**src/rtl/button_conditioner_pkg.sv**
```systemverilog
// Shared definitions for the button conditioner: per-channel FSM state encoding.
package button_conditioner_pkg;

    typedef enum logic [1:0] {
        IDLE       = 2'd0,
        PRESS_DB   = 2'd1,
        HELD       = 2'd2,
        RELEASE_DB = 2'd3
    } btn_state_t;

endpackage

```
**src/rtl/button_channel.sv**
```systemverilog
// One button channel: 2-FF synchronizer, debounce/auto-repeat FSM and its counters.
// ev is a combinational strobe that is high on the clock edge that takes a debounce or repeat decision.
module button_channel
    import button_conditioner_pkg::*;
#(
    parameter int unsigned DEBOUNCE_TICKS = 4,
    parameter int unsigned REPEAT_DELAY   = 8,
    parameter int unsigned REPEAT_RATE    = 2,
    parameter int unsigned CNT_W          = 8
) (
    input  logic       clk,
    input  logic       rst,
    input  logic       tick,
    input  logic       btn,
    output logic       ev,
    output logic       held,
    output btn_state_t state
);

    localparam logic [CNT_W-1:0] ONE        = CNT_W'(1);
    localparam logic [CNT_W-1:0] DB_LAST    = CNT_W'(DEBOUNCE_TICKS - 1);
    localparam logic [CNT_W-1:0] DELAY_LAST = CNT_W'((REPEAT_DELAY > 0) ? REPEAT_DELAY - 1 : 0);
    localparam logic [CNT_W-1:0] RATE_LAST  = CNT_W'(REPEAT_RATE - 1);
    localparam bit               REPEAT_EN  = (REPEAT_DELAY != 0);

    logic [1:0]       sync_q;
    logic             btn_s;
    logic [CNT_W-1:0] cnt;
    logic [CNT_W-1:0] rpt;
    logic             repeated;
    logic [CNT_W-1:0] rpt_last;

    assign btn_s    = sync_q[1];
    assign held     = (state == HELD) || (state == RELEASE_DB);
    // The first repeat waits REPEAT_DELAY ticks, later repeats REPEAT_RATE ticks.
    assign rpt_last = repeated ? RATE_LAST : DELAY_LAST;

    always_comb begin
        ev = 1'b0;
        case (state)
            PRESS_DB: ev = btn_s && tick && (cnt == DB_LAST);
            HELD:     ev = btn_s && tick && REPEAT_EN && (rpt == rpt_last);
            default:  ev = 1'b0;
        endcase
    end

    always_ff @(posedge clk or posedge rst) begin
        if (rst) begin
            sync_q   <= 2'b00;
            state    <= IDLE;
            cnt      <= '0;
            rpt      <= '0;
            repeated <= 1'b0;
        end else begin
            sync_q <= {sync_q[0], btn};
            case (state)
                IDLE: begin
                    if (btn_s && tick) begin
                        state <= PRESS_DB;
                        cnt   <= ONE;
                    end
                end
                PRESS_DB: begin
                    if (!btn_s) begin
                        state <= IDLE;
                    end else if (tick) begin
                        if (cnt == DB_LAST) begin
                            state    <= HELD;
                            rpt      <= '0;
                            repeated <= 1'b0;
                        end else if (cnt != '1) begin
                            cnt <= cnt + ONE;
                        end
                    end
                end
                HELD: begin
                    if (!btn_s) begin
                        state <= RELEASE_DB;
                        cnt   <= ONE;
                    end else if (tick && REPEAT_EN) begin
                        if (ev) begin
                            rpt      <= '0;
                            repeated <= 1'b1;
                        end else if (rpt != '1) begin
                            rpt <= rpt + ONE;
                        end
                    end
                end
                RELEASE_DB: begin
                    if (btn_s) begin
                        state    <= HELD;
                        rpt      <= '0;
                        repeated <= 1'b0;
                    end else if (tick) begin
                        if (cnt == DB_LAST) begin
                            state <= IDLE;
                        end else if (cnt != '1) begin
                            cnt <= cnt + ONE;
                        end
                    end
                end
                default: state <= IDLE;
            endcase
        end
    end

endmodule

```
**src/rtl/button_conditioner.sv**
```systemverilog
// Up/Down button conditioner: two independent channels plus the arbitration/output register.
// Events from both channels in the same cycle become a Conflict pulse instead of a request.
module button_conditioner
    import button_conditioner_pkg::*;
#(
    parameter int unsigned DEBOUNCE_TICKS = 4,
    parameter int unsigned REPEAT_DELAY   = 8,
    parameter int unsigned REPEAT_RATE    = 2,
    parameter int unsigned CNT_W          = 8
) (
    input  logic       Clock,
    input  logic       Reset,
    input  logic       Tick,
    input  logic       Up_Btn,
    input  logic       Down_Btn,
    output logic       Up_Pulse,
    output logic       Down_Pulse,
    output logic       Up_Held,
    output logic       Down_Held,
    output logic       Conflict,
    output btn_state_t Up_State,
    output btn_state_t Down_State
);

    logic up_ev;
    logic dn_ev;

    button_channel #(
        .DEBOUNCE_TICKS(DEBOUNCE_TICKS),
        .REPEAT_DELAY  (REPEAT_DELAY),
        .REPEAT_RATE   (REPEAT_RATE),
        .CNT_W         (CNT_W)
    ) u_up (
        .clk  (Clock),
        .rst  (Reset),
        .tick (Tick),
        .btn  (Up_Btn),
        .ev   (up_ev),
        .held (Up_Held),
        .state(Up_State)
    );

    button_channel #(
        .DEBOUNCE_TICKS(DEBOUNCE_TICKS),
        .REPEAT_DELAY  (REPEAT_DELAY),
        .REPEAT_RATE   (REPEAT_RATE),
        .CNT_W         (CNT_W)
    ) u_down (
        .clk  (Clock),
        .rst  (Reset),
        .tick (Tick),
        .btn  (Down_Btn),
        .ev   (dn_ev),
        .held (Down_Held),
        .state(Down_State)
    );

    always_ff @(posedge Clock or posedge Reset) begin
        if (Reset) begin
            Up_Pulse   <= 1'b0;
            Down_Pulse <= 1'b0;
            Conflict   <= 1'b0;
        end else begin
            Up_Pulse   <= up_ev & ~dn_ev;
            Down_Pulse <= dn_ev & ~up_ev;
            Conflict   <= up_ev & dn_ev;
        end
    end

endmodule
```
**config.mk**
```make
export PLATFORM = asap7
export DESIGN_NAME = button_conditioner
export DESIGN_NICKNAME = d
export VERILOG_FILES = /design/src/rtl/button_conditioner_pkg.sv /design/src/rtl/button_channel.sv /design/src/rtl/button_conditioner.sv
export SDC_FILE = /design/constraint.sdc
export NUM_CORES = 1
export LEC_CHECK = 0
export ABC_AREA = 1
export BUFFER_PORTS_ARGS = -buffer_cell BUFx4_ASAP7_75t_R
export CAP_MARGIN = 20
export CORE_ASPECT_RATIO = 0.7
export CORE_UTILIZATION = 57
export CORNER = BC
export CTS_CLUSTER_SIZE = 12
export DETAILED_ROUTE_END_ITERATION = 6
export PLACE_DENSITY_LB_ADDON = 0.15
export RECOVER_POWER = 100
export SYNTH_ARGS = -nofsm -noshare
export SYNTH_HDL_FRONTEND = slang
export SYNTH_HIERARCHICAL = 1
export SYNTH_MINIMUM_KEEP_SIZE = 0
export SYNTH_SLANG_ARGS = --single-unit
```
**constraint.sdc**
```tcl
# times in ps, capacitances in fF
create_clock -name Clock -period 180 [get_ports Clock]
set_input_delay 9 -clock Clock [delete_from_list [all_inputs] [get_ports Clock]]
set_output_delay 9 -clock Clock [all_outputs]
set_load 0.5 [all_outputs]
```
## Yosys cells after proc, flatten, opt, wreduce, memory -nomap -nowiden

Cells that the tools add are included.

| storage, ports and cells | value |
|---|---|
| output and inout bits | 9 |
| logic and storage cells | 158 |
| flip-flop bits (word level) | 45 |
| input bits | 5 |

| cells by class | value |
|---|---|
| add/sub/neg operators | 4 |
| reductions and logical operators | 20 |
| mux-type cells | 72 |
| bitwise logic cells | 5 |
| equality and inequality tests | 44 |

Operator list:

| operator | count |
|---|---|
| $mux 8 | 30 |
| $pmux 8 s4 | 2 |
| $pmux 8 s3 | 2 |
| $add 8x1->8 const B | 4 |
| $mux 2 | 16 |
| $ne 8x8->1 const B | 4 |
| $reduce_and 8->1 | 4 |
| $ne 2x1->1 const B | 10 |
| $ne 2x2->1 const B | 10 |
| $ne 3x3->1 const B | 6 |
| $eq 8x2->1 const B | 2 |
| $eq 8x8->1 | 2 |
| $pmux 2 s4 | 2 |
| $mux 1 | 14 |
| $ne 3x2->1 const B | 4 |
| $reduce_and 6->1 | 2 |
| $eq 2x2->1 const B | 4 |
| $reduce_and 4->1 | 2 |
| $logic_and 1x1->1 | 6 |
| $mux 3 | 2 |
| $pmux 1 s3 | 2 |
| $reduce_bool 3->1 | 2 |
| $eq 2x1->1 const B | 2 |
| $logic_not 2->1 | 2 |
| 4 further kinds | 9 |

## Longest topological paths before layout

Gate-level depths: netlist of run 1.

| logic depth | value |
|---|---|
| word-level depth | 8 |
| mapped depth | 10 |
| gate-level depth less buffers | 9 |

## By module

Netlist of run 1, hierarchy kept.

Modules (own cells, without submodules):

| module | sequential area each (um2) | area an instance (um2) | cells an instance | instances |
|---|---|---|---|---|
| button_channel | 7.961 | 25.486 | 205 | 2 |
| button_conditioner | 1.137 | 1.706 | 13 | 1 |

## Worst setup path after synthesis of run 1

Ideal clock, no wire load.

| timing path | value |
|---|---|
| kind | reg2reg |
| start | register u_down.state[1] |
| end | register u_down.cnt[0] |
| buffers on the path | 2 |
| arrival time | 188.8 ps |
| setup slack | -23.8 ps |
| stages on the path, launching flop included | 10 |
| cells stage by stage | DFFASRHQNx1 -> BUFx12f -> NAND2x2 -> NOR2x1 -> AO21x1 -> AO21x1 -> BUFx6f -> AOI21x1 -> NAND2x1 -> NAND2x1 |

| on the way | value |
|---|---|
| longest elaborated chain between the ends | 3 |
| elaborated cells on any way between the ends | 10 |
| classes of those cells | eq/ne: 7; mux: 1; reduce/logical: 2 |

Ends and longest elaborated chain:

| what | line | text |
|---|---|---|
| from (decl) | button_channel.sv:17 | `output btn_state_t state` |
| from (signal assigned) | button_channel.sv:50 | `state <= IDLE;` |
| from (signal assigned) | button_channel.sv:59 | `state <= PRESS_DB;` |
| from (signal assigned) | button_channel.sv:65 | `state <= IDLE;` |
| $eq 2x2->1, or another cell as far along | button_channel.sv:56 | `case (state)` |
| $ne 2x2->1 (no source line) / $ne 2x1->1 (equally long branches) | -- |  |
| $reduce_and 4->1 (no source line) | -- |  |
| to (signal assigned) | button_channel.sv:72 | `cnt <= cnt + ONE;` |
| to (signal assigned) | button_channel.sv:98 | `cnt <= cnt + ONE;` |
| to (decl) | button_channel.sv:28 | `logic [CNT_W-1:0] cnt;` |

Parallel ways exist; a longest one is shown, timed or not.
A chain may end at the register's enable or synchronous reset.

## Final worst setup path of run 1

| timing path | value |
|---|---|
| start | register u_down.cnt[3] |
| end | register u_down.cnt[7] |

| on the way | value |
|---|---|
| longest elaborated chain between the ends | 6 |
| elaborated cells on any way between the ends | 9 |
| classes of those cells | add/sub: 1; eq/ne: 2; mux: 6 |

Ends and longest elaborated chain:

| what | line | text |
|---|---|---|
| $add 8x1->8 / $ne 8x8->1 (equally long branches) | -- |  |
| $mux 8 | button_channel.sv:71, button_channel.sv:97 |  |
| $mux 8 * | button_channel.sv:67 | `if (cnt == DB_LAST) begin` |
| $mux 8 * | button_channel.sv:94 | `end else if (tick) begin` |
| $mux 8, on equally long branches | button_channel.sv:90, button_channel.sv:64 |  |
| $pmux 8 s4 * | button_channel.sv:56 |  |

Mark *: on every way between the ends. The rest lies on a longest branch, timed or not. The select of a mux whose other input is x is not followed.

==> results of run 1 <==
[report_power, final]
group	internal [W]	total (W)	switching, W
Combinational	0.000886	0.00188	0.000996
Sequential	0.000379	0.000454	0.0000751
Clock	0.000107	0.000236	0.000128
Total	0.00137	0.00257	0.00120
[cell type report]
| class | count | area, µm² |
|---|---|---|
| clock buffer | 6 | 0.744 |
| clock inverter | 1 | 0.0729 |
| fill | 448 | 18.8 |
| inverter | 66 | 3.34 |
| multi-input combinational | 297 | 32.0 |
| sequential | 45 | 17.1 |
| tap | 58 | 1.69 |
| tie | 45 | 1.97 |
| timing repair buffer | 146 | 13.9 |
[cell families after synthesis]
logic type,synth area share [%]
buf+inv,9.74
simple gates,39.0
flops,32.4
other cells,0.249
xor+xnor,4.87
compound gates,13.8
[per-layer routing]
layer	track usage [%]	share of wire (%)	vias to the layer above
M7	0	0	-
M6	0	0	0
M5	1.68	1.9	0
M4	1.75	6.7	21
M3	19.5	52	155
M2	21.2	39	2118
M1	-	-	1603
[registers in the layout (all words and copies together), names as in the netlist]
| signal | flops |
|---|---|
| Conflict | 1 |
| Down_Pulse | 1 |
| Up_Pulse | 1 |
| u_down/cnt | 8 |
| u_down/repeated | 1 |
| u_down/rpt | 8 |
| u_down/state | 2 |
| u_down/sync_q | 2 |
| u_up/cnt | 8 |
| u_up/repeated | 1 |
| u_up/rpt | 8 |
| u_up/state | 2 |
| u_up/sync_q | 2 |
[through the flow]
step | setup TNS (ps) | hold WS (ps)
detailed placement | -318 | 15.3
CTS | -320 | 2.50
finish | -363 | 3.51
global route | -590 | 2.72
global placement | -222 | 15.3
floorplan | -657 | -0.972
[how the worst max path moves through the flow]
| stage | from | end |
|---|---|---|
| floorplan | u_down/state[1]$_DFFE_PP0P_ | u_down/rpt[0]$_DFFE_PP0P_ |
| global placement | u_up/cnt[1]$_DFFE_PP0P_ | u_up/cnt[0]$_DFFE_PP0P_ |
| detailed placement | u_up/cnt[1]$_DFFE_PP0P_ | u_up/cnt[1]$_DFFE_PP0P_ |
| CTS | u_down/cnt[0]$_DFFE_PP0P_ | u_down/rpt[3]$_DFFE_PP0P_ |
| global route | u_down/cnt[1]$_DFFE_PP0P_ | u_down/rpt[3]$_DFFE_PP0P_ |
| finish | u_down/cnt[3]$_DFFE_PP0P_ | u_down/cnt[7]$_DFFE_PP0P_ |
[layout by cell type, fill, tap and decap left out, types with 11 or more instances in the layout]
cell type and count:
DFFASRHQNx1 45, INVx1 53, NOR2x1 45, AOI21x1 16, XOR2x2 14, NOR2x2 11
AND2x2 11, BUFx4 18, NAND3x1 14, BUFx2 11, TIEHIx1 45, NAND2x2 22
BUFx6f 19, OAI21x1 28, BUFx3 103, NAND2x1 100
[critical path, delay by kind of cell (launching register included)]
family	cells	cell delay (ps)
flops	1	53
compound gates	2	24
simple gates	5	70
buf+inv	2	32
[repair_timing]
| item | 4_1_cts | 5_1_grt |
|---|---|---|
| setup buffers | 15 | 9 |
| pin swaps | 32 | 23 |
| hold buffers | 9 | 0 |
| resized for setup | 22 | 10 |
| setup endpoints to repair | 36 | 41 |
| endpoints found under the hold margin | 5 | 0 |
==> results.py, run 1 <==
metrics = {
    "outcome": {
        "status": "complete, but fails checks",
        "failed_checks": "setup timing",
    },
    "detailed_routing": {
        "via_per_inst": 5.87,
        "wl_per_cell_um": 1.45,
        "routed_wirelength_um": 960,
        "ant_nets": 0,
        "drc": 0,
        "first_iter_violations": 62,
        "wl_m2_um": 377,
        "drt-pass1-iter-count": 4,
        "m3_length_um": 498,
        "m4WireLength_um": 64,
        "vias": 3897,
    },
    "placement": {
        "dpl_worst_slack_ps": -12.0,
        "port_buffers": 13,
        "post-dp-hpwl_um": 722,
        "dpl-instance-area_um2": 65.5,
        "gp_congestion": 0.583,
        "dp.cells": 624,
    },
    "synthesis": {
        "syn-cell-area_um2": 52.7,
        "ys_top_cells_by_area": "DFFASRHQNx1 (32%), NAND2x1 (20%), NOR2x1 (9.3%), OAI21x1 (6.2%), INVx1 (4.6%)",
        "ys.warnings.count": 34,
        "synth_top_area_share_pct": 32.4,
        "synthCells": 423,
        "synth.distinct_cells": 25,
        "synthArstFlopShare_pct": 100,
        "ys.flop_type": "DFFASRHQNx1",
        "ys_ff_latch": 45,
        "synth_top_cell_by_area": "DFFASRHQNx1",
        "avgSynthCellArea_um2": 0.125,
        "synth_seq_area_share_pct": 32.4,
        "synth_common_cells": "NAND2x1 (118), NOR2x1 (56), INVx1 (55), DFFASRHQNx1 (45), OAI21x1 (28)",
        "synthMostInstantiatedCell": "NAND2x1",
    },
    "sta": {
        "slew_violations": 0,
        "finalClockSkew_ps": 2.68,
        "hold_viol": 0,
        "fmax_mhz": 5180,
        "post-route-period-util_pct": 107,
        "grt_setup_unrepaired": "true",
        "relSlewSlack_pct": 58.3,
        "fin_ws_ps": -13.0,
        "setup_viol": 35,
        "min_period_ps": 193,
        "tightest_slew_ps": 134,
    },
    "pwr": {
        "powerDensity_nw_per_um2": 36300,
        "p_leak_nw": 44.6,
        "ir_drop_v": 0.00929,
        "p_total_w": 0.00257,
    },
    "floorplan": {
        "core_um2": 89.6,
        "die_w_um": 13.5,
        "die_h_um": 10.0,
        "ios": 14,
        "rows": 29,
        "die_area_um2": 135,
        "start_util_pct": 58.8,
    },
    "cells_and_area": {
        "final_layout_size_suffix_gt1_share_pct": 38.9,
        "syn_to_final_growth_pct": 34.5,
        "utilization_pct": 79.0,
        "stdcell_area_um2": 70.8,
        "diodes": 0,
        "layoutNonFillerInstCount": 664,
        "fin_nets": 611,
    },
    "global_route": {
        "grt-ovfl-total": 0,
        "grt_pass1_wl_um": 1610,
        "grt_pass1_vias": 3733,
        "grt_usage_pct": 9.14,
        "grt_start_max_net_pins": 22,
    },
    "cts": {
        "numCtsBuffers": 5,
        "cts_buffer_depth": 2,
        "root_buffer": "BUFx4",
        "cts_tree": "done",
        "clk_latency_ps": 43,
        "clock_sinks": 45,
        "htree_num_levels": 2,
        "clk_pin_slew_worst_paths_ps": 20,
    },
    "worst_setup_path": {
        "worstSetupPathType": "reg2reg",
        "r2r_start": "u_down/cnt[3]$_DFFE_PP0P_",
        "cp_max_fo": 5,
        "r2r_setup_slack_ps": -13,
        "crit_path_max_incr_delay_ps": 53,
        "worstSetupStartpointType": "flip-flop",
        "crit_slowest_cell": "DFFASRHQNx1",
        "cp_cell_sequence": "INVx1 > NAND2x1 > NOR3x1 > NAND2x1 > OAI21x1 > AOI21x1 > BUFx6f > NAND2x1 > NAND2x1",
        "reg2reg_depth": 9,
        "cpMostUsedCell": "NAND2x1",
        "end_kind": "flip-flop",
        "r2r_end": "u_down/cnt[7]$_DFFE_PP0P_",
        "critical_path_required_ps": 212,
        "crit_arrival_ps": 225,
    },
    "run": {
        "maxCapViolCount": 0,
    },
    "worst_hold_path": {
        "worstHoldPathType": "in2async",
    },
}
No activity file was read; power rests on OpenSTA's default activity.
==> run 2, diff against run 1 <==
--- a/config.mk
+++ b/config.mk
@@ -13,7 +13,7 @@
 export CORNER = BC
 export CTS_CLUSTER_SIZE = 12
 export DETAILED_ROUTE_END_ITERATION = 6
-export PLACE_DENSITY_LB_ADDON = 0.15
+export PLACE_DENSITY_LB_ADDON = 0.2
 export RECOVER_POWER = 100
 export SYNTH_ARGS = -nofsm -noshare
 export SYNTH_HDL_FRONTEND = slang
==> constraint.sdc (replaced) <==
# times in ps, capacitances in fF
create_clock -name Clock -period 180 [get_ports Clock]
set_input_delay 9 -clock Clock [delete_from_list [all_inputs] [get_ports Clock]]
set_output_delay 9 -clock Clock [all_outputs]
set_load 1 [all_outputs]
==> run 2 against run 1 <==
Against the previous run: the flow still finishes with violations (setup timing); non-clock buffer count down 10; maximum frequency down 0.24%; worst hold slack lost 0.59 ps; clock skew is 0.16 ps higher; core utilization down 1.6 points; die area stayed put; global-route usage grew 0.17 points; critical path depth rose by 1; clock power is essentially flat.
==> results.py, run 2 (synthesized netlist as in run 1, its figures left out) <==
metrics = {
    "cts": {
        "root_buffer": "BUFx4",
        "clock_sinks": 45,
        "numCtsBuffers": 5,
        "clk_latency_ps": 44,
        "cts_buffer_depth": 2,
        "clk_pin_slew_worst_paths_ps": 21,
        "htree_num_levels": 2,
        "cts_tree": "done",
    },
    "worst_setup_path": {
        "worstSetupStartpointType": "flip-flop",
        "end_kind": "flip-flop",
        "cp_max_fo": 7,
        "worstSetupPathType": "reg2reg",
        "critical_path_required_ps": 212,
        "crit_arrival_ps": 225,
    },
    "sta": {
        "post-route-period-util_pct": 107,
        "fin_ws_ps": -13.4,
        "relSlewSlack_pct": 56.9,
        "fmax_mhz": 5170,
        "finalClockSkew_ps": 2.84,
        "timing.setup.tns_ps": -375,
        "tightest_slew_ps": 138,
        "hold_viol": 0,
        "slew_violations": 0,
        "grt_setup_unrepaired": "true",
        "min_period_ps": 193,
        "setup_viol": 36,
    },
    "detailed_routing": {
        "wl_m2_um": 381,
        "m4WireLength_um": 53,
        "wl_per_cell_um": 1.46,
        "drc": 0,
        "vias": 3881,
        "via_per_inst": 5.93,
        "drt-pass1-iter-count": 4,
        "routed_wirelength_um": 955,
        "ant_nets": 0,
        "first_iter_violations": 26,
        "m3_length_um": 497,
    },
    "global_route": {
        "grt_start_max_net_pins": 22,
        "grt_pass1_vias": 3824,
        "grt_pass1_wl_um": 1630,
        "grt_usage_pct": 9.32,
        "grt-ovfl-total": 0,
    },
    "pwr": {
        "ir_drop_v": 0.00901,
        "powerDensity_nw_per_um2": 36100,
        "p_leak_nw": 43.1,
        "p_total_w": 0.00251,
    },
    "floorplan": {
        "ios": 14,
        "rows": 29,
        "start_util_pct": 58.8,
        "die_area_um2": 135,
        "core_um2": 89.6,
        "die_h_um": 10.0,
        "die_w_um": 13.5,
    },
    "cells_and_area": {
        "final_cell_mix": "NAND2x1 (99), BUFx3 (97), NOR2x1 (54)",
        "fill_cells": 465,
        "final_common_cell": "NAND2x1",
        "utilization_pct": 77.4,
        "final_layout_size_suffix_gt1_share_pct": 36.7,
        "diodes": 0,
        "fin_nets": 601,
        "syn_to_final_growth_pct": 31.7,
    },
    "placement": {
        "port_buffers": 13,
        "gp_congestion": 0.584,
        "post-dp-hpwl_um": 747,
    },
    "run": {
        "maxCapViolCount": 0,
    },
    "outcome": {
        "failed_checks": "setup timing",
        "status": "complete, but fails checks",
    },
    "worst_hold_path": {
        "worstHoldPathType": "in2reg",
    },
}
==> run 2: cell types whose count changed in the layout (fill, tap and decap cells not counted), sizes merged <==
cell	delta
BUF	-10
INV	+1
==> run 2: worst paths after layout <==
| check | start | end | slack (ps) | cells past startpoint |
|---|---|---|---|---|
| worst min register to register | u_down/sync_q[0]$_DFF_PP0_ | u_down/sync_q[1]$_DFF_PP0_ | 33 | 1 |
| min in group asynchronous | Reset | Up_Pulse$_DFF_PP0_ | 4 | 5 |
| worst max-delay path | u_down/cnt[1]$_DFFE_PP0P_ | u_down/rpt[5]$_DFFE_PP0P_ | -13 | 10 |
| worst min-delay path | Down_Btn | u_down/sync_q[0]$_DFF_PP0_ | 3 | 4 |
| max in group asynchronous | Reset | u_down/state[0]$_DFFE_PP0P_ | 142 | 3 |
| worst max register to register | u_down/cnt[1]$_DFFE_PP0P_ | u_down/rpt[5]$_DFFE_PP0P_ | -13 | 10 |
==> run 2: critical path, stage by stage (launching register included) <==
cell	delay [ps]
DFFASRHQNx1	53
INVx2	9
NAND2x1	12
NOR2x1	14
NAND3x1	16
AOI21x1	15
BUFx3	18
OAI21x1	6
BUFx6f	17
NAND2x1	9
NAND2x1	10
==> run 2: power by group <==
part           total (W)  switching (W)  internal, W
combinational    0.00182       0.000970     0.000851
sequential      0.000451      0.0000728     0.000378
clock           0.000233       0.000135    0.0000984
==> run 2: layer usage <==
layer  vias to the layer above  share of wire (%)  global-route usage (%)
M1                        1584                  -                       -
M7                           -                  0                       0
M2                        2137                 40                    20.9
M6                           0                  0                       0
M5                           0                2.3                    2.34
M4                          26                5.5                    1.75
M3                         134                 52                    20.0
==> run 2: final cells by class <==
type                            instances  area, µm²  share of cell area, %
Timing Repair Buffer                  136       12.9                   18.6
Clock inverter                          2      0.160                  0.231
Multi-Input combinational cell        297       31.6                   45.5
Tie cell                               45       1.97                   2.84
Sequential cell                        45       17.1                   24.6
Inverter                               66       3.34                   4.81
Tap cell                               58       1.69                   2.44
Clock buffer                            6      0.685                  0.988
==> run 2: timing repair <==
item,in CTS,in global routing
hold buffers,9,0
pin swaps,12,22
endpoints found under the setup margin,36,39
gates resized for setup,14,8
hold endpoints to repair,5,0
setup buffers,9,4
==> run 2: per-stage QoR <==
stage	cell area [µm²]	std cells	hold WS [ps]	worst slack, ps
detailed placement	65.5	625	15.3	-11.2
global route	69.4	655	1.95	-19.8
floorplan	54.5	465	-0.972	-22.5
CTS	68.6	651	1.45	-10.6
global placement	65.5	625	15.3	-7.18
finish	69.4	655	2.92	-13.4
==> run 3, diff against run 2 <==
--- a/config.mk
+++ b/config.mk
@@ -5,11 +5,10 @@
 export SDC_FILE = /design/constraint.sdc
 export NUM_CORES = 1
 export LEC_CHECK = 0
-export ABC_AREA = 1
 export BUFFER_PORTS_ARGS = -buffer_cell BUFx4_ASAP7_75t_R
 export CAP_MARGIN = 20
 export CORE_ASPECT_RATIO = 0.7
-export CORE_UTILIZATION = 57
+export CORE_UTILIZATION = 56
 export CORNER = BC
 export CTS_CLUSTER_SIZE = 12
 export DETAILED_ROUTE_END_ITERATION = 6
==> run 3 against run 2 <==
Against the previous run: the flow still finishes with violations (setup timing); final cell count decreased by 21%; largest cell class unchanged; combinational power down 40%; critical path type unchanged; via count decreased by 6.6%.
==> results.py, run 3 <==
metrics = {
    "worst_setup_path": {
        "worstSetupPathType": "reg2reg",
        "reg2reg_depth": 6,
        "end_kind": "flip-flop",
        "r2r_setup_slack_ps": -25,
        "path_buf_inv": 1,
        "worstSetupStartpointType": "flip-flop",
        "cp_max_fo": 8,
        "cp_cell_sequence": "OR4x2 > OR5x1 > BUFx3 > NAND3x2 > OR2x2 > OA21x2",
        "r2r_end": "u_down/cnt[0]$_DFFE_PP0P_",
        "critical_path_required_ps": 210,
        "crit_path_max_incr_delay_ps": 49,
        "crit_arrival_ps": 235,
        "cp_top_family": "simple AND/OR/NAND/NOR gates",
        "r2r_start": "u_down/cnt[2]$_DFFE_PP0P_",
        "crit_slowest_cell": "DFFASRHQNx1",
    },
    "synthesis": {
        "synthArstFlopShare_pct": 100,
        "ys.flop_type": "DFFASRHQNx1",
        "synth.distinct_cells": 42,
        "synth_seq_area_share_pct": 39.2,
        "synthMostInstantiatedCell": "INVx1",
        "avgSynthCellArea_um2": 0.137,
        "synth_top_area_share_pct": 39.2,
        "synth_common_cells": "INVx1 (47), DFFASRHQNx1 (45), AND3x1 (28), NOR2x1 (22), OA21x2 (17)",
        "ys_ff_latch": 45,
        "ys_top_cells_by_area": "DFFASRHQNx1 (39%), AND3x1 (5.6%), INVx1 (4.7%), NOR2x1 (4.4%), OA21x2 (4.0%)",
        "synthCells": 319,
        "ys.warnings.count": 34,
        "syn-cell-area_um2": 43.6,
        "synth_top_cell_by_area": "DFFASRHQNx1",
    },
    "sta": {
        "setup_viol": 36,
        "relSlewSlack_pct": 58.0,
        "post-route-period-util_pct": 114,
        "finalClockSkew_ps": 4.23,
        "timing.setup.tns_ps": -537,
        "slew_violations": 0,
        "fin_ws_ps": -24.6,
        "grt_setup_unrepaired": "true",
        "tightest_slew_ps": 134,
        "fin_hold_ws_ps": 3.83,
        "hold_viol": 0,
        "fmax_mhz": 4890,
        "min_period_ps": 205,
    },
    "cells_and_area": {
        "syn_to_final_growth_pct": 30.7,
        "final_layout_size_suffix_gt1_share_pct": 40.3,
        "fin_nets": 470,
        "utilization_pct": 74.5,
        "final_common_cell": "BUFx3",
        "stdcell_area_um2": 56.9,
        "final_cell_mix": "BUFx3 (79), INVx1 (47), DFFASRHQNx1 (45), TIEHIx1 (45), AND3x1 (27)",
        "diodes": 0,
    },
    "cts": {
        "clock_sinks": 45,
        "root_buffer": "BUFx2",
        "cts_buffer_depth": 2,
        "clk_latency_ps": 42,
        "clk_pin_slew_worst_paths_ps": 32,
        "htree_num_levels": 2,
        "numCtsBuffers": 5,
        "cts_tree": "done",
    },
    "worst_hold_path": {
        "min_path_cells": 4,
        "worstHoldPathType": "in2reg",
        "min-delay-start": "Down_Btn",
        "hold_path_end": "u_down/sync_q[0]$_DFF_PP0_",
    },
    "placement": {
        "port_buffers": 13,
        "gp_congestion": 0.542,
        "post-dp-hpwl_um": 639,
        "dpl-instance-area_um2": 53.5,
    },
    "detailed_routing": {
        "drt-pass1-iter-count": 4,
        "first_iter_violations": 114,
        "ant_nets": 0,
        "vias": 3623,
        "wl_per_cell_um": 1.73,
        "routed_wirelength_um": 897,
        "drc": 0,
        "via_per_inst": 6.97,
    },
    "global_route": {
        "grt_usage_pct": 9.49,
        "grt-ovfl-total": 0,
        "grt_pass1_wl_um": 1480,
        "grt_start_max_net_pins": 22,
        "grt_pass1_vias": 3328,
    },
    "floorplan": {
        "die_w_um": 12.5,
        "core_um2": 76.4,
        "ios": 14,
        "rows": 27,
        "die_h_um": 9.38,
        "start_util_pct": 57.0,
        "die_area_um2": 118,
    },
    "pwr": {
        "ir_drop_v": 0.00954,
        "powerDensity_nw_per_um2": 32600,
        "power_frac_seq_pct": 27.7,
        "comb_power_share_pct": 58.9,
        "switching_share_pct": 39.6,
        "pwr-share-clk_pct": 13.3,
        "internal_power_w": 0.00112,
        "power_switching_w": 0.000735,
        "p_total_w": 0.00186,
        "p_leak_nw": 33.6,
    },
    "outcome": {
        "failed_checks": "setup timing",
        "status": "complete, but fails checks",
    },
    "run": {
        "maxCapViolCount": 0,
    },
}
run 3: layout make-up:
class,instances,area [µm²]
fillers,392,19.4
tie cells,45,1.97
clock buffers,8,0.904
well taps,54,1.57
multi-input cells,211,23.7
flip-flops and latches,45,17.1
inverters,49,2.17
repair buffers,108,9.55
run 3: through the flow:
stage / worst slack (ps) / cells
2_1_floorplan: -33.3 / 361
3_3_place_gp: -18.3 / 482
3_5_place_dp: -22.6 / 482
4_1_cts: -23.2 / 517
5_1_grt: -29.0 / 520
6_report: -24.6 / 520
run 3: kinds of logic (layout without fill, tap and decap cells):
kind of cell	count (synthesis)	after routing	synth area share [%]
other cells	3	45	0.301
buf+inv	61	165	7.26
flops	45	45	39.2
xor+xnor	2	2	0.736
compound gates	83	84	23.5
simple gates	125	125	29.1
run 3: power groups by stage:
stage | clock, W | sequential, W | combinational, W
6_report | 0.000247 | 0.000515 | 0.00109
5_1_grt | 0.000256 | 0.000520 | 0.00114
4_1_cts | 0.000245 | 0.000517 | 0.00108
3_5_place_dp | 0 | 0.000528 | 0.00102
3_3_place_gp | 0 | 0.000528 | 0.00101
2_1_floorplan | 0 | 0.000548 | 0.000681
run 3: worst max path at each step:
stage,from,cells after the start,endpoint,slack (ps)
floorplan,u_down/cnt[2]$_DFFE_PP0P_,6,u_down/cnt[6]$_DFFE_PP0P_,-33
global placement,u_down/cnt[2]$_DFFE_PP0P_,5,u_down/cnt[3]$_DFFE_PP0P_,-18
detailed placement,u_up/cnt[3]$_DFFE_PP0P_,5,u_up/cnt[4]$_DFFE_PP0P_,-23
CTS,u_down/cnt[2]$_DFFE_PP0P_,6,u_down/cnt[0]$_DFFE_PP0P_,-23
global route,u_down/cnt[2]$_DFFE_PP0P_,6,u_down/cnt[0]$_DFFE_PP0P_,-29
finish,u_down/cnt[2]$_DFFE_PP0P_,6,u_down/cnt[0]$_DFFE_PP0P_,-25
run 3: metal layers:
layer | wire [µm] | GRT usage, % | up-vias | part of all wire (%)
M1 | - | - | 1381 | -
M7 | 0 | 0 | - | 0
M6 | 0 | 0 | 0 | 0
M5 | 14 | 1.86 | 2 | 1.6
M2 | 331 | 22.6 | 1972 | 37
M4 | 105 | 1.90 | 19 | 12
M3 | 445 | 19.5 | 249 | 50
run 3: worst min-delay path, delay by kind of cell:
family | cells | cell delay, ps
buffers and inverters | 4 | 52
run 3: repair_timing:
item / CTS / global route
setup buffers: 16 / 3
hold buffers: 10 / 0
pin swaps: 17 / 13
cloned: 1 / 0
endpoints found under the hold margin: 8 / 0
resized for setup: 1 / 2
setup endpoints to repair: 37 / 37
